## config.mk

```make
export PLATFORM = ihp-sg13g2
export DESIGN_NAME = rom_ctrl_hash_sink_flat
export DESIGN_NICKNAME = d
export VERILOG_FILES = /design/src/rtl/rom_ctrl_hash_sink_if.sv /design/src/rtl/rom_ctrl_hash_sink.sv /design/src/flat_wrapper.sv
export SDC_FILE = /design/constraint.sdc
export NUM_CORES = 1
export LEC_CHECK = 0
export ABC_AREA = 0
export BUFFER_PORTS_ARGS = -buffer_cell sg13g2_buf_4
export CAP_MARGIN = 40
export CORE_ASPECT_RATIO = 0.8
export CORE_MARGIN = 20
export CORE_UTILIZATION = 57
export CTS_CLUSTER_SIZE = 7
export DETAILED_ROUTE_END_ITERATION = 6
export GPL_ROUTABILITY_DRIVEN = 0
export PLACE_DENSITY_LB_ADDON = 0.2
export REMOVE_ABC_BUFFERS = 1
export SYNTH_ARGS = -nofsm -noshare
export SYNTH_HDL_FRONTEND = slang
export SYNTH_SLANG_ARGS = --single-unit
```

## constraint.sdc

```tcl
create_clock -name clk_i -period 3.85 [get_ports clk_i]
set_input_delay 0.77 -clock clk_i [delete_from_list [all_inputs] [get_ports clk_i]]
set_output_delay 0.77 -clock clk_i [all_outputs]
set_load 0.1 [all_outputs]
```

## src/rtl/rom_ctrl_hash_sink_if.sv

```systemverilog
// ROM word stream from the ROM read counter (master) to the hash sink (slave).
interface rom_ctrl_hash_sink_if #(
  parameter int RomDepth  = 16,
  parameter int DataWidth = 32
) ();
  localparam int AW = $clog2(RomDepth);

  logic                 rom_vld;
  logic                 rom_rdy;
  logic [AW-1:0]        rom_addr;
  logic [DataWidth-1:0] rom_data;
  logic                 rom_last_nontop;

  modport master (output rom_vld, rom_addr, rom_data, rom_last_nontop, input rom_rdy);
  modport slave  (input rom_vld, rom_addr, rom_data, rom_last_nontop, output rom_rdy);
endinterface

```

## src/rtl/rom_ctrl_hash_sink.sv

```systemverilog
// Consumer end of the ROM checker stream: forwards non-top words to KMAC through a
// 2-entry buffer, captures the top words as the expected digest and issues a verdict.
module rom_ctrl_hash_sink #(
  parameter int RomDepth    = 16,
  parameter int RomTopCount = 2,
  parameter int DataWidth   = 32
) (
  input  logic                             clk_i,
  input  logic                             rst_ni,
  rom_ctrl_hash_sink_if.slave              rom,
  output logic                             kmac_valid_o,
  input  logic                             kmac_ready_i,
  output logic [DataWidth-1:0]             kmac_data_o,
  output logic                             kmac_last_o,
  input  logic                             digest_valid_i,
  input  logic [RomTopCount*DataWidth-1:0] digest_i,
  output logic [RomTopCount*DataWidth-1:0] exp_digest_o,
  output logic                             done_o,
  output logic                             good_o,
  output logic                             error_o
);
  localparam int AW = $clog2(RomDepth);
  localparam logic [AW-1:0] LastNonTopAddr = AW'(RomDepth - RomTopCount - 1);
  localparam logic [AW-1:0] TopBaseAddr    = AW'(RomDepth - RomTopCount);
  localparam logic [AW-1:0] FinalAddr      = AW'(RomDepth - 1);

  typedef enum logic [2:0] {Hash, Top, Wait, Done, Err} state_e;

  state_e                           state_q, state_d;
  logic [AW-1:0]                    exp_q;
  logic [RomTopCount*DataWidth-1:0] exp_digest_q;
  logic                             good_q;

  logic [DataWidth-1:0] fifo_data_q [2];
  logic [1:0]           fifo_last_q;
  logic                 wr_ptr_q, rd_ptr_q;
  logic [1:0]           fifo_cnt_q;
  logic                 fifo_full, fifo_empty, fifo_push, fifo_pop;

  logic rom_acc, word_bad;

  assign fifo_full  = (fifo_cnt_q == 2'd2);
  assign fifo_empty = (fifo_cnt_q == 2'd0);
  assign rom_acc    = rom.rom_vld & rom.rom_rdy;
  // A word is bad if out of sequence or if its last-non-top flag disagrees with its address.
  assign word_bad   = (rom.rom_addr != exp_q) |
                      (rom.rom_last_nontop != (rom.rom_addr == LastNonTopAddr));
  assign fifo_push  = rom_acc & (state_q == Hash);
  assign fifo_pop   = kmac_valid_o & kmac_ready_i;

  always_ff @(posedge clk_i or negedge rst_ni) begin
    if (!rst_ni) state_q <= Hash;
    else         state_q <= state_d;
  end

  always_comb begin
    state_d = state_q;
    unique case (state_q)
      Hash: begin
        if (digest_valid_i || (rom_acc && word_bad)) state_d = Err;
        else if (rom_acc && rom.rom_last_nontop)     state_d = Top;
      end
      Top: begin
        if (digest_valid_i || (rom_acc && word_bad)) state_d = Err;
        else if (rom_acc && exp_q == FinalAddr)      state_d = Wait;
      end
      Wait:    if (digest_valid_i) state_d = Done;
      default: state_d = state_q;
    endcase
  end

  always_comb begin
    rom.rom_rdy = 1'b0;
    done_o      = 1'b0;
    good_o      = 1'b0;
    error_o     = 1'b0;
    unique case (state_q)
      Hash: rom.rom_rdy = ~fifo_full;
      Top:  rom.rom_rdy = 1'b1;
      Done: begin
        done_o = 1'b1;
        good_o = good_q;
      end
      Err: begin
        done_o  = 1'b1;
        error_o = 1'b1;
      end
      default: rom.rom_rdy = 1'b0;
    endcase
  end

  always_ff @(posedge clk_i or negedge rst_ni) begin
    if (!rst_ni) begin
      exp_q        <= '0;
      exp_digest_q <= '0;
      good_q       <= 1'b0;
    end else begin
      if (rom_acc) exp_q <= exp_q + AW'(1);
      if (state_q == Top && rom_acc) begin
        for (int k = 0; k < RomTopCount; k++) begin
          if (exp_q == TopBaseAddr + AW'(k)) exp_digest_q[k*DataWidth +: DataWidth] <= rom.rom_data;
        end
      end
      if (state_q == Wait && digest_valid_i) good_q <= (digest_i == exp_digest_q);
    end
  end

  // Buffer control; the payload array needs no reset because the head is masked when empty.
  always_ff @(posedge clk_i or negedge rst_ni) begin
    if (!rst_ni) begin
      fifo_last_q <= '0;
      wr_ptr_q    <= 1'b0;
      rd_ptr_q    <= 1'b0;
      fifo_cnt_q  <= '0;
    end else begin
      if (fifo_push) begin
        fifo_last_q[wr_ptr_q] <= rom.rom_last_nontop;
        wr_ptr_q              <= ~wr_ptr_q;
      end
      if (fifo_pop) rd_ptr_q <= ~rd_ptr_q;
      fifo_cnt_q <= fifo_cnt_q + {1'b0, fifo_push} - {1'b0, fifo_pop};
    end
  end

  always_ff @(posedge clk_i) begin
    if (fifo_push) fifo_data_q[wr_ptr_q] <= rom.rom_data;
  end

  assign kmac_valid_o = ~fifo_empty;
  assign kmac_data_o  = fifo_empty ? '0 : fifo_data_q[rd_ptr_q];
  assign kmac_last_o  = ~fifo_empty & fifo_last_q[rd_ptr_q];
  assign exp_digest_o = exp_digest_q;
endmodule
```

## src/flat_wrapper.sv

```systemverilog
// flat-port wrapper written by rule: the top's interface ports become plain ports
module rom_ctrl_hash_sink_flat 
#(
  parameter int RomDepth    = 16,
  parameter int RomTopCount = 2,
  parameter int DataWidth   = 32
)
  (clk_i, rst_ni, kmac_valid_o, kmac_ready_i, kmac_data_o, kmac_last_o, digest_valid_i, digest_i, exp_digest_o, done_o, good_o, error_o, rom_rom_vld, rom_rom_addr, rom_rom_data, rom_rom_last_nontop, rom_rom_rdy);
  rom_ctrl_hash_sink_if #(.RomDepth(RomDepth), .DataWidth(DataWidth)) rom_i ();
  input  logic clk_i;
  input  logic rst_ni;
  output logic kmac_valid_o;
  input  logic kmac_ready_i;
  output logic [DataWidth-1:0] kmac_data_o;
  output logic kmac_last_o;
  input  logic digest_valid_i;
  input  logic [RomTopCount*DataWidth-1:0] digest_i;
  output logic [RomTopCount*DataWidth-1:0] exp_digest_o;
  output logic done_o;
  output logic good_o;
  output logic error_o;
  input wire logic [$bits(rom_i.rom_vld)-1:0] rom_rom_vld;
  input wire logic [$bits(rom_i.rom_addr)-1:0] rom_rom_addr;
  input wire logic [$bits(rom_i.rom_data)-1:0] rom_rom_data;
  input wire logic [$bits(rom_i.rom_last_nontop)-1:0] rom_rom_last_nontop;
  output wire logic [$bits(rom_i.rom_rdy)-1:0] rom_rom_rdy;
  assign rom_i.rom_vld = rom_rom_vld;
  assign rom_i.rom_addr = rom_rom_addr;
  assign rom_i.rom_data = rom_rom_data;
  assign rom_i.rom_last_nontop = rom_rom_last_nontop;
  assign rom_rom_rdy = rom_i.rom_rdy;
  rom_ctrl_hash_sink #(.RomDepth(RomDepth), .RomTopCount(RomTopCount), .DataWidth(DataWidth)) u_core (.clk_i(clk_i), .rst_ni(rst_ni), .rom(rom_i), .kmac_valid_o(kmac_valid_o), .kmac_ready_i(kmac_ready_i), .kmac_data_o(kmac_data_o), .kmac_last_o(kmac_last_o), .digest_valid_i(digest_valid_i), .digest_i(digest_i), .exp_digest_o(exp_digest_o), .done_o(done_o), .good_o(good_o), .error_o(error_o));
endmodule
```

Word-level counts from Yosys, hierarchy flattened
Memories as Yosys holds them, arrays and structs flattened.
Cells that the tools add are included.
- register bits: 78
- bits in writable memories: 64
- output and inout bits: 102
- logic and storage cells: 71
- memories kept: 1
- memory list (memory ; words ; width ; rd ports ; clocked after memory_dff ; wr ports ; RTL line ; source):
    u_core.fifo_data_q ; 2 ; 32 ; 1 ; 0 ; 1 ; rom_ctrl_hash_sink.sv:34 ; logic [DataWidth-1:0] fifo_data_q [2];
- $add $sub $neg: 3
- order comparisons: 3
- equal/unequal tests: 14
- mux-type cells: 18
- bitwise operators: 9
- reduce and logical (&&, ||, !) cells: 14
- operators by type and width (operator ; number):
    $eq A64 B64 Y1 ; 1
    $mux W32 ; 1
    $mux W3 ; 5
    $eq A4 B4 Y1 const B ; 3
    $pmux W3 S3 ; 1
    $mux W1 ; 8
    $eq A3 B2 Y1 const B ; 2
    $logic_and A1 B1 Y1 ; 6
    $add A4 B1 Y4 const B ; 1
    $and A1 B1 Y1 ; 4
    $lt A1 B2 Y1 const B ; 2
    $ne A4 B4 Y1 ; 1
    $not A1 Y1 ; 4
    $reduce_and A2 Y1 ; 2
    $reduce_and A4 Y1 ; 1
    $eq A3 B1 Y1 const B ; 1
    $eq A3 B3 Y1 const B ; 1
    $logic_not A3 Y1 ; 1
    $ne A3 B1 Y1 const B ; 1
    $ne A3 B3 Y1 const B ; 1
    $reduce_bool A3 Y1 ; 1
    $add A2 B1 Y2 ; 1
    $bwmux W2 ; 1
    $eq A2 B2 Y1 const B ; 1
    other kinds (10) ; 10

Longest topological paths before layout
Gate-level depths: netlist (run 1).
- depth after elaboration: 8
- depth in mapped cells: 8

Worst setup path before layout (run 1)
No wires, ideal clock.
- path type: register -> output
- from: register u_core.state_q[1]
- to: output done_o
- arrival time: 1786 ps
- data required time: 3080 ps
- setup slack: 1294 ps
- cell stages (with the launch flop): 4
- cells stage by stage: dfrbpq_1 buf_16 nor3_1 a21o_1
- word-level cells in the longest chain between the ends: 3
- RTL lines (item ; RTL line ; source):
    start: declaration ; rom_ctrl_hash_sink.sv:29 ; state_e state_q, state_d;
    start signal: assignment ; rom_ctrl_hash_sink.sv:52 ; if (!rst_ni) state_q <= Hash;
    start signal: assignment ; rom_ctrl_hash_sink.sv:53 ; else state_q <= state_d;
    $eq A3 B2 Y1 or $eq A3 B3 Y1 (tied branches) ; rom_ctrl_hash_sink.sv:77 ; unique case (state_q)
    $reduce_or A2 Y1 (no source line) (*) ; -- ;
    $mux W1 (*) ; rom_ctrl_hash_sink.sv:77 ;
    end: declaration ; flat_wrapper.sv:19 ; output logic done_o;
Mark *: on every way between the ends. The rest lies on a longest branch, timed or not.

Worst setup path after layout (run 1)
- from: register u_core.rd_ptr_q
- to: output kmac_data_o[15]
- word-level cells in the longest chain between the ends: 2
- RTL lines (item ; RTL line ; source):
    start: declaration ; rom_ctrl_hash_sink.sv:36 ; logic wr_ptr_q, rd_ptr_q;
    start signal: assignment ; rom_ctrl_hash_sink.sv:120 ; if (fifo_pop) rd_ptr_q <= ~rd_ptr_q;
    $mem_v2 Z2 W32 ; -- ;
    $mux W32 ; rom_ctrl_hash_sink.sv:130 ; assign kmac_data_o = fifo_empty ? '0 : fifo_data_q[rd_ptr_q];
    end: declaration ; flat_wrapper.sv:14 ; output logic [DataWidth-1:0] kmac_data_o;
Every way passes these cells.

==> key figures, run 1 <==
Global route
  – Largest net degree at the start of global routing: 17
  – First-pass GRT wire length: around 43000 µm
  – Remaining Overflow, GRT: 0
  – GRT Total Usage: 11.1%
  – Initial antenna violation count: 0
  – Number of global-route vias before repair: about 5600

Min path
  – Worst hold stages: 2
  – Hold Path Class: reg2reg
  – Hold_sp: u_core.fifo_last_q[1]

Critical path
  – Top cell by count, worst path: buf_1
  – Startpoint types: flop
  – CP max stage delay: between 200 and 300 ps
  – Reg2Reg Depth: 7
  – CP max-delay cell: dfrbpq_1
  – Worst setup path category: reg2out
  – CP Depth: 7
  – CP Data Arrival Time: ~1700 ps
  – WP data required: 3080 ps
  – R2r startpoint: u_core.state_q[1]
  – Delay-heaviest family, CP: buffers and inverters
  – Maximum fanout along the worst path: 8
  – Critical Path, Cell by Cell: buf_1, buf_1, buf_1, buf_1, nand2_1, a21oi_1, buf_4
  – Origin of the worst setup path: u_core.rd_ptr_q
  – Crit path capture type: primary output
  – WP buf/inv: 5

Timing
  – RSZ-0062 raised after global routing: false
  – Slew Limit Fails: 0
  – Post-layout minimum cycle time: between 2000 and 2500 ps
  – Setup TNS: 0 ps
  – Final Skew: about 11 ps
  – Actual slew at the worst max-slew pin: roughly 350 ps
  – Tcrit/Tclk final: between 60% and 70%
  – Setup ws final: roughly 1400 ps
  – Fin. Hold Viols: 0
  – Worst slew margin: a little under nine tenths
  – Max-fanout violation count: 1
  – Setup violations, final: 0
  – Highest clock rate: approximately 410 MHz

Floorplanning
  – Die X: 206 µm
  – Die Footprint: roughly 36000 µm²
  – Row count: 34
  – Die Ht: ~170 µm
  – Initial Util: about three fifths
  – CORE AREA: roughly 21000 µm²
  – Top Ports: about 210
  – Tap Cells: 0

Place
  – Number of port buffers: 207
  – Post-place setup slack: between 1500 and 2000 ps
  – Placement Cell Area: about 16000 µm²
  – Hpwl dp: 23300 µm

Status
  – Outcome: complete, but fails checks
  – Failing checks: max-fanout violations

Drt
  – Metal3 wire length: 13100 µm
  – DR top layer: Metal4
  – DR vias: between 5000 and 6000
  – Initial DRC Count: between 200 and 300
  – DRT Pass-1 Iters: 4
  – WL Metal2: around 16000 µm
  – DRC: 0
  – Via/cell ratio: between 5 and 6
  – Total wire length: between 20000 and 30000 µm
  – Antenna Violating Nets Remaining: 0
  – Metal4 wire len: roughly 750 µm
  – Wirelength per Cell: roughly 33 µm

CTS
  – Clock sink total: between 100 and 150
  – Post_cts resized: 0
  – Worst-Skew Late Latency: 370 ps
  – Count of hold buffers inserted by post-cts repair: 0
  – Clock buffer depth: 3
  – Post-CTS setup buffer count: 0
  – CTS root buf: buf_8
  – Worst-path clk slew: roughly 20 ps
  – TritonCTS Buffers: 49
  – H-tree Lvls: 5
  – CTS tree: done

Run
  – Max Cap Violations: 0

Power and ir drop
  – Pwr per Cell Area: roughly 240 nW/µm²
  – Pwr Total: a little over 4 mW
  – Leakage: 416 nW
  – Peak supply drop: between 5 and 6 mV

Yosys
  – Syn Std Cell Area: between 10000 and 15000 µm²
  – Syn Area/Cell: ~23 µm²
  – Number of library cell types mapped by synthesis: 34
  – Post-synth top flop: dfrbpq_1
  – Syn Inst Count: between 500 and 600
  – Seq/Total Area, Yosys: 55.4%
  – Flops & latches, synth: ~140
  – Count of yosys warnings during synthesis: 1

Finish
  – Layout cell share with drive strength beyond 1: approximately 30%
  – ANT cells: 0
  – Fin area: around 17000 µm²
  – Final nets: 991
  – Area Growth Syn to Fin: 38.4%
-- tightest hold or removal path: cells and delay by family, from the launching register on --
kind            cells  cell delay [ps]
compound gates      1               50
simple gates        1               40
flops               1              180
-- cell usage after synthesis (2+ instances only) --
cell type / n / area share [%]
buf_1: 12 / 0.69
buf_8: 7 / 1.3
nand4_1: 6 / 0.52
and3_1: 2 / 0.20
mux2_1: 127 / 18
dfrbpq_1: 142 / 55
a21o_1: 3 / 0.30
inv_1: 5 / 0.22
mux2_2: 3 / 0.48
nor2_1: 3 / 0.17
a21oi_1: 36 / 2.6
buf_16: 4 / 1.4
xnor2_1: 5 / 0.58
buf_2: 2 / 0.14
nand2b_1: 34 / 2.5
and2_1: 3 / 0.22
nor2_2: 2 / 0.17
nand2_1: 38 / 2.2
nor2b_2: 3 / 0.30
nand3_1: 4 / 0.29
xor2_1: 70 / 8.1
buf_4: 5 / 0.58
nor4_1: 18 / 1.6
o21ai_1: 7 / 0.51
nor2b_1: 3 / 0.22
-- worst paths after layout --
kind                                            to  slack (ps)
setup reg to reg           u_core.exp_digest_o[33]        1910
setup / recovery                   kmac_data_o[15]        1410
hold / removal               u_core.fifo_last_q[1]         310
max in group asynchronous   u_core.exp_digest_o[3]        2240
min in group asynchronous  u_core.exp_digest_o[62]         620
hold reg to reg              u_core.fifo_last_q[1]         310
-- per-stage QoR --
step / std cells / util (%) / hold slack, ps
after floorplan: 586 / - / 263
after global placement: 834 / 74.2 / 277
after detailed placement: 834 / 74.2 / 294
after CTS: 897 / 81.6 / 302
after global routing: 897 / 81.6 / 321
final: 897 / 81.6 / 306
-- state kept, by name (all words and copies together) (netlist names) --
| register | count |
|---|---|
| u_core.rd_ptr_q | 1 |
| u_core.exp_digest_o | 64 |
| u_core.exp_q | 4 |
| u_core.wr_ptr_q | 1 |
| u_core.fifo_last_q | 2 |
| u_core.state_q | 3 |
| u_core.fifo_cnt_q | 2 |
| u_core.fifo_data_q | 64 |
| u_core.good_q | 1 |
-- power breakdown --
part           internal [mW]  switching [mW]
logic                  0.124           0.148
registers               2.03          0.0204
clock network           1.24           0.532
-- placed cells by master (no fill, tap or decap), types with 33 or more instances in the layout --
cell type,instances
a21oi_1,36
buf_1,41
buf_4,207
buf_8,33
dfrbpq_1,142
mux2_1,127
nand2_1,38
nand2b_1,34
tiehi,64
xor2_1,70
-- cell type report --
cell class                 instances  area, µm²
fill                             735       3920
timing repair buffer             248       3300
inverter                           5       27.2
clock inverter                    14       76.2
tie                               64        464
clock buffer                      49       1500
multi-input combinational        375       5030
sequential                       142       6960
-- cell families (layout without fill, tap and decap cells) --
family,after synthesis,count (layout),share of synthesized area [%]
xor gates and xnor gates,75,75,8.67
muxes,130,130,18.8
and+or+nand+nor,123,123,9.08
other,1,64,0.0578
buffers and inverters,35,316,4.39
DFF,142,142,55.4
AOI/OAI and AO/OA,47,47,3.53
-- layer usage --
layer,track usage (%),up-vias
Metal1,-,2647
Metal5,0,-
Metal2,28.2,2456
Metal3,17.4,117
Metal4,0.311,0
Note: power is estimated with default switching activity, not from simulation.
==> run 2, diff against run 1 <==
--- a/config.mk
+++ b/config.mk
@@ -10,7 +10,7 @@
 export CAP_MARGIN = 40
 export CORE_ASPECT_RATIO = 0.8
 export CORE_MARGIN = 20
-export CORE_UTILIZATION = 57
+export CORE_UTILIZATION = 53
 export CTS_CLUSTER_SIZE = 7
 export DETAILED_ROUTE_END_ITERATION = 6
 export GPL_ROUTABILITY_DRIVEN = 0
==> constraint.sdc (replaced) <==
create_clock -name clk_i -period 2.45 [get_ports clk_i]
set_input_delay 0.49 -clock clk_i [delete_from_list [all_inputs] [get_ports clk_i]]
set_output_delay 0.49 -clock clk_i [all_outputs]
set_load 0.1 [all_outputs]
==> run 2 against run 1 <==
Design area grew 0.49%. Critical path depth shrank 2. The flow still finishes with violations (max-fanout violations). Sequential share of layout area shrank 0.20 points. Highest routed layer is now Metal5. First-iteration DRC count shrank 30%. Sequential cell count is the same. Core utilization shrank 4.8 points. Non-clock buffer count grew 7. Global-route usage shrank 0.69 points. Wire length grew 0.28%. Largest cell class unchanged. Via count shrank 1.8%. Cell count grew 0.78%.
==> key figures, run 2 (same netlist as run 1, synthesis figures left out) <==
Floorplanning
  – Die Ht: 178 µm (+2.8%)
  – Die X: 212 µm (+3.0%)
  – Top Ports: 208 (unchanged)
  – CORE AREA: 22700 µm² (+6.8%)
  – Die Footprint: 37700 µm² (+5.9%)
  – Initial Util: 55.2% (-3.8 points)
  – Tap Cells: 0 (unchanged)
  – Row count: 35 (+2.9%)

Global route
  – Number of global-route vias before repair: 5604 (-0.32%)
  – Initial antenna violation count: 0 (unchanged)
  – Largest net degree at the start of global routing: 17 (unchanged)
  – Busiest grt layer: Metal2
  – GRT Metal4 Usage: 0% (-0.31 points)
  – First-pass GRT wire length: 43300 µm (+0.15%)
  – Remaining Overflow, GRT: 0 (unchanged)
  – GRT Total Usage: 10.4% (-0.69 points)
  – Metal3 Usage GRT: 17.1% (-0.29 points)
  – GR Util Metal2: 25.6% (-2.6 points)

Finish
  – Filler cell count: 835 (+14%)
  – Commonest cells after routing, fill and taps aside: 207 x buf_4, 142 x dfrbpq_1, 127 x mux2_1, 70 x xor2_1, 64 x tiehi
  – Final nets: 998 (+0.71%)
  – ANT cells: 0 (unchanged)
  – Commonest non-fill, non-tap cell in the layout: buf_4
  – Layout cell share with drive strength beyond 1: 31.0% (+0.98 points)
  – Area Growth Syn to Fin: 39.0%

Timing
  – Tcrit/Tclk final: between 80% and 90%
  – Max-fanout violation count: 1 (unchanged)
  – Highest clock rate: approximately 480 MHz
  – Setup TNS: 0 ps (unchanged)
  – Fin. Hold Viols: 0 (unchanged)
  – Worst slew margin: 82.4% (-3.6 points)
  – Post-layout minimum cycle time: ~2100 ps
  – RSZ-0062 raised after global routing: false
  – Actual slew at the worst max-slew pin: 441 ps (+91.0 ps)
  – Setup violations, final: 0 (unchanged)
  – Final Skew: 4.41 ps (-6.19 ps)
  – Slew Limit Fails: 0 (unchanged)

Critical path
  – RR Endpoint: u_core.exp_digest_o[33]
  – Worst setup path category: reg2out
  – WP buf/inv: 3 (-2)
  – Crit path capture type: primary output
  – R2r startpoint: u_core.state_q[1]
  – Critical Path, Cell by Cell: nor2_1, buf_2, buf_2, a21oi_1, buf_4
  – Maximum fanout along the worst path: 8 (unchanged)
  – Reg2reg setup slack: 770 ps (-1140 ps)
  – Top cell by count, worst path: buf_2
  – Delay-heaviest family, CP: buffers and inverters
  – Reg2Reg Depth: 7 (unchanged)
  – CP max-delay cell: nor2_1
  – CP max stage delay: 370 ps (+120 ps)
  – Startpoint types: flop
  – WP data required: 1960 ps (-1120 ps)
  – CP Data Arrival Time: 1590 ps (-80 ps)

Place
  – Hpwl dp: 23600 µm (+1.5%)
  – Number of port buffers: 207 (unchanged)

Power and ir drop
  – Pwr per Cell Area: 369 nW/µm² (+56%)
  – Peak supply drop: 7.55 mV (+35%)
  – Leakage: 507 nW (+22%)
  – Pwr Total: 6.44 mW (+57%)

CTS
  – Worst-Skew Late Latency: 370 ps (about the same)
  – TritonCTS Buffers: 49 (unchanged)
  – Post_cts resized: 0 (unchanged)
  – Post-CTS setup buffer count: 0 (unchanged)
  – CTS tree: done
  – Clock sink total: 142 (unchanged)
  – Count of hold buffers inserted by post-cts repair: 0 (unchanged)
  – Worst-path clk slew: 20 ps (about the same)
  – H-tree Lvls: 5 (unchanged)
  – CTS root buf: buf_8
  – Clock buffer depth: 3 (unchanged)

Min path
  – Worst hold path endpoint: u_core.exp_q[3]
  – Hold Path Class: reg2reg
  – Hold_sp: u_core.exp_q[3]
  – Worst hold stages: 1 (-1)

Drt
  – Total wire length: 29600 µm (+0.28%)
  – DR vias: 5124 (-1.8%)
  – Via/cell ratio: 5.67 (-2.6%)
  – DRT Pass-1 Iters: 5 (+1)
  – Initial DRC Count: 180 (-30%)
  – Antenna Violating Nets Remaining: 0 (unchanged)
  – Wirelength per Cell: 32.7 µm (-0.50%)
  – DRC: 0 (unchanged)

Status
  – Failing checks: max-fanout violations
  – Outcome: complete, but fails checks

Run
  – Max Cap Violations: 0 (unchanged)
-- run 2: cell types whose count changed in the layout (fill, tap and decap cells not counted) --
cell / before / now
buf_8: 33 / 34
buf_1: 41 / 37
buf_2: 0 / 10
-- run 2: routing by layer --
layer	up-vias	wire length [µm]
Metal4	4	330
Metal5	-	11
Metal2	2407	15700
Metal1	2652	-
Metal3	61	13500
-- run 2: per-stage QoR --
step	hold WS, ps	cells	cell area, µm²	worst slack [ps]	util (%)
after detailed placement	291	841	15900	624	69.8
after global placement	276	841	15900	688	69.8
final	295	904	17500	371	76.8
after floorplan	263	586	12500	218	-
after CTS	285	904	17500	369	76.8
after global routing	287	904	17500	255	76.8
-- run 2: layout make-up --
type	count	area [µm²]	area share [%]
multi-input cells	375	5030	28.9
flip-flops and latches	142	6960	39.9
inverters	5	27.2	0.156
clock inverters	14	76.2	0.437
clock buffers	49	1500	8.62
tie cells	64	464	2.66
repair buffers	255	3390	19.4
-- run 2: worst max-delay path by stage --
stage | cells after the start | endpoint | from | slack [ps]
floorplan | 2 | done_o | u_core.state_q[1] | 220
global placement | 7 | u_core.fifo_data_q[0][3] | rom_rom_vld | 690
detailed placement | 7 | u_core.fifo_data_q[0][3] | rom_rom_vld | 620
CTS | 5 | kmac_data_o[4] | u_core.fifo_cnt_q[0] | 370
global route | 5 | kmac_data_o[4] | u_core.fifo_cnt_q[0] | 250
finish | 5 | kmac_data_o[4] | u_core.fifo_cnt_q[0] | 370
-- run 2: report_power, final --
| group | internal, mW | switching, mW |
|---|---|---|
| clock | 1.95 | 0.834 |
| combinational | 0.197 | 0.233 |
| sequential | 3.19 | 0.0321 |
==> run 3, diff against run 2 <==
--- a/config.mk
+++ b/config.mk
@@ -5,12 +5,12 @@
 export SDC_FILE = /design/constraint.sdc
 export NUM_CORES = 1
 export LEC_CHECK = 0
-export ABC_AREA = 0
+export ABC_AREA = 1
 export BUFFER_PORTS_ARGS = -buffer_cell sg13g2_buf_4
 export CAP_MARGIN = 40
 export CORE_ASPECT_RATIO = 0.8
 export CORE_MARGIN = 20
-export CORE_UTILIZATION = 53
+export CORE_UTILIZATION = 48
 export CTS_CLUSTER_SIZE = 7
 export DETAILED_ROUTE_END_ITERATION = 6
 export GPL_ROUTABILITY_DRIVEN = 0
==> constraint.sdc (replaced) <==
create_clock -name clk_i -period 1.8 [get_ports clk_i]
set_input_delay 0.36 -clock clk_i [delete_from_list [all_inputs] [get_ports clk_i]]
set_output_delay 0.36 -clock clk_i [all_outputs]
set_load 0.1 [all_outputs]
==> run 3 against run 2 <==
Die area grew 9.2%. Cell count increased by 30%. Non-clock buffer count is 39 higher. Synthesized cell count up 44%. Via count is 24% higher. Sequential share of layout area is 1.2 points lower. Synthesized area increased by 1.1%. Power up 31%. The flow still finishes with violations (max-fanout violations).
==> key figures, run 3 <==
Critical path
  – Worst setup path category: reg2out
  – Reg2reg setup slack: 170 ps (-600 ps)
  – Startpoint types: flop
  – Origin of the worst setup path: u_core.rd_ptr_q
  – Crit path capture type: primary output
  – RR Endpoint: u_core.exp_digest_o[33]
  – Maximum fanout along the worst path: 8 (unchanged)
  – Critical Path Sink: kmac_data_o[6]
  – R2r startpoint: u_core.state_q[0]
  – Reg2Reg Depth: 8 (+1)
  – CP Data Arrival Time: 1330 ps (-260 ps)
  – WP data required: 1440 ps (-520 ps)

Global route
  – Number of global-route vias before repair: 6563 (+17%)
  – Initial antenna violation count: 0 (unchanged)
  – First-pass GRT wire length: 46900 µm (+8.3%)
  – Largest net degree at the start of global routing: 17 (unchanged)
  – Remaining Overflow, GRT: 0 (unchanged)
  – GRT Total Usage: 10.1% (-0.28 points)

Place
  – Dpl cells: 1116 (+33%)
  – Post-place setup slack: 246 ps (-379 ps)
  – Number of port buffers: 207 (unchanged)
  – Hpwl dp: 25200 µm (+6.6%)

CTS
  – Clock sink total: 142 (unchanged)
  – CTS root buf: buf_8
  – TritonCTS Buffers: 49 (unchanged)
  – H-tree Lvls: 5 (unchanged)
  – Worst-path clk slew: 30 ps (about the same)
  – CTS tree: done
  – Worst-Skew Late Latency: 370 ps (about the same)
  – Clock buffer depth: 3 (unchanged)

Power and ir drop
  – Pwr per Cell Area: 468 nW/µm² (+27%)
  – Pwr Total: 8.43 mW (+31%)
  – Peak supply drop: 15.9 mV (+110%)
  – Leakage: 605 nW (+19%)

Yosys
  – Post-synth top flop: dfrbpq_1
  – Most area-hungry cell type in the Yosys netlist: dfrbpq_1
  – Yosys top cell area share: 54.8% (-0.62 points)
  – Synth area leaders: dfrbpq_1 55%, o21ai_1 12%, nand2_1 9.6%, inv_1 4.6%, xnor2_1 3.3%
  – Seq/Total Area, Yosys: 54.8% (-0.62 points)
  – Syn Area/Cell: 15.9 µm² (-30%)
  – Syn Inst Count: 799 (+44%)
  – Syn Std Cell Area: 12700 µm² (+1.1%)
  – Count of yosys warnings during synthesis: 1 (unchanged)
  – Most numerous cell in the Yosys netlist: o21ai_1
  – Most frequent cells after synthesis: 170 x o21ai_1, 168 x nand2_1, 142 x dfrbpq_1
  – Flops & latches, synth: 142 (unchanged)
  – Number of library cell types mapped by synthesis: 26 (-24%)

Finish
  – Final nets: 1273 (+28%)
  – Area Growth Syn to Fin: 41.8%
  – Finished Layout Cells: 1179 (+30%)
  – ANT cells: 0 (unchanged)
  – Layout cell share with drive strength beyond 1: 24.1% (-6.9 points)
  – Commonest non-fill, non-tap cell in the layout: buf_4
  – Commonest cells after routing, fill and taps aside: 205 x buf_4, 170 x o21ai_1, 168 x nand2_1, 141 x dfrbpq_1, 121 x inv_1

Drt
  – DRC: 0 (unchanged)
  – DR top layer: Metal5
  – Metal3 wire length: 14700 µm (+8.6%)
  – Via/cell ratio: 5.40 (-4.7%)
  – Antenna Violating Nets Remaining: 0 (unchanged)
  – Initial DRC Count: 327 (+82%)
  – Wirelength per Cell: 26.5 µm (-19%)
  – DR vias: 6371 (+24%)
  – Total wire length: 31200 µm (+5.6%)
  – Metal4 wire len: 670 µm (+100%)
  – WL Metal2: 15800 µm (+0.98%)
  – DRT Pass-1 Iters: 5 (unchanged)

Floorplanning
  – Row count: 37 (+5.7%)
  – Initial Util: 50.0% (-5.2 points)
  – Top Ports: 208 (unchanged)
  – Tap Cells: 0 (unchanged)
  – CORE AREA: 25400 µm² (+12%)
  – Die Footprint: 41100 µm² (+9.2%)
  – Die Ht: 185 µm (+4.4%)
  – Die X: 222 µm (+4.6%)

Status
  – Failing checks: max-fanout violations
  – Outcome: complete, but fails checks

Timing
  – Tcrit/Tclk final: a little over nine tenths
  – Fin. Hold Viols: 0 (unchanged)
  – Setup violations, final: 0 (unchanged)
  – Actual slew at the worst max-slew pin: 315 ps (-127 ps)
  – Slew Limit Fails: 0 (unchanged)
  – Highest clock rate: just under 600 MHz
  – Final Skew: 5.82 ps (+1.41 ps)
  – RSZ-0062 raised after global routing: false
  – Worst slew margin: 87.4% (+5.0 points)
  – Setup ws final: 111 ps (-260 ps)
  – Max-fanout violation count: 1 (unchanged)
  – Post-layout minimum cycle time: roughly 1700 ps

Min path
  – Hold Path Class: in2async

Run
  – Max Cap Violations: 0 (unchanged)
[run 3: cell type report]
type / instances / area, µm²
Fill cell: 1187 / 7370
Tie cell: 64 / 464
Multi-Input combinational cell: 506 / 4670
Clock buffer: 49 / 1500
Inverter: 110 / 608
Clock inverter: 14 / 76.2
Timing Repair Buffer: 294 / 3720
Sequential cell: 142 / 6960
[run 3: where the power goes]
part	internal, mW	total, mW	switching [mW]
clock network	2.65	3.80	1.14
registers	4.27	4.28	0.00882
logic	0.167	0.349	0.182
[run 3: worst min path at each step]
| stage | startpoint | to | slack, ps | depth (start not counted) |
|---|---|---|---|---|
| final | rst_ni | u_core.fifo_cnt_q[0] | 200 | 1 |
| after global routing | rst_ni | u_core.fifo_cnt_q[0] | 190 | 1 |
| after CTS | rst_ni | u_core.fifo_cnt_q[0] | 180 | 1 |
| after detailed placement | u_core.fifo_data_q[1][4] | u_core.fifo_data_q[1][4] | 280 | 2 |
| after global placement | u_core.fifo_data_q[1][4] | u_core.fifo_data_q[1][4] | 280 | 2 |
| after floorplan | u_core.fifo_data_q[1][0] | u_core.fifo_data_q[1][0] | 270 | 2 |
[run 3: worst max-delay path: stages, from the launching register on]
cell	delay (ps)
dfrbpq_2	250
buf_2	150
buf_2	160
o21ai_1	90
a21oi_1	110
buf_4	200
[run 3: through the flow]
| step | hold WS [ps] | TNS (ps) | utilization [%] | instance area [µm²] |
|---|---|---|---|---|
| after floorplan | 268 | -32950 | - | 12700 |
| after global placement | 277 | 0 | 64.5 | 16400 |
| after detailed placement | 281 | 0 | 64.5 | 16400 |
| after CTS | 185 | 0 | 70.7 | 18000 |
| after global routing | 188 | 0 | 70.9 | 18000 |
| final | 202 | 0 | 70.9 | 18000 |
[run 3: cells by family after synthesis]
group / Yosys count / share of synthesized area [%]
xor+xnor: 57 / 6.52
flops: 142 / 54.8
simple gates: 227 / 14.0
other cells: 1 / 0.0572
compound gates: 222 / 16.1
buf+inv: 150 / 8.46
[run 3: routing by layer]
metal / vias to the layer above / GRT usage, %
Metal2: 2852 / 24.2
Metal3: 125 / 17.1
Metal1: 3392 / -
Metal5: - / 0
Metal4: 2 / 0
[run 3: timing repair]
item / CTS / global route
hold buffers: 0 / 0
resized for setup: 3 / 9
setup buffers: 0 / 0
endpoints found under the setup margin: 16 / 18
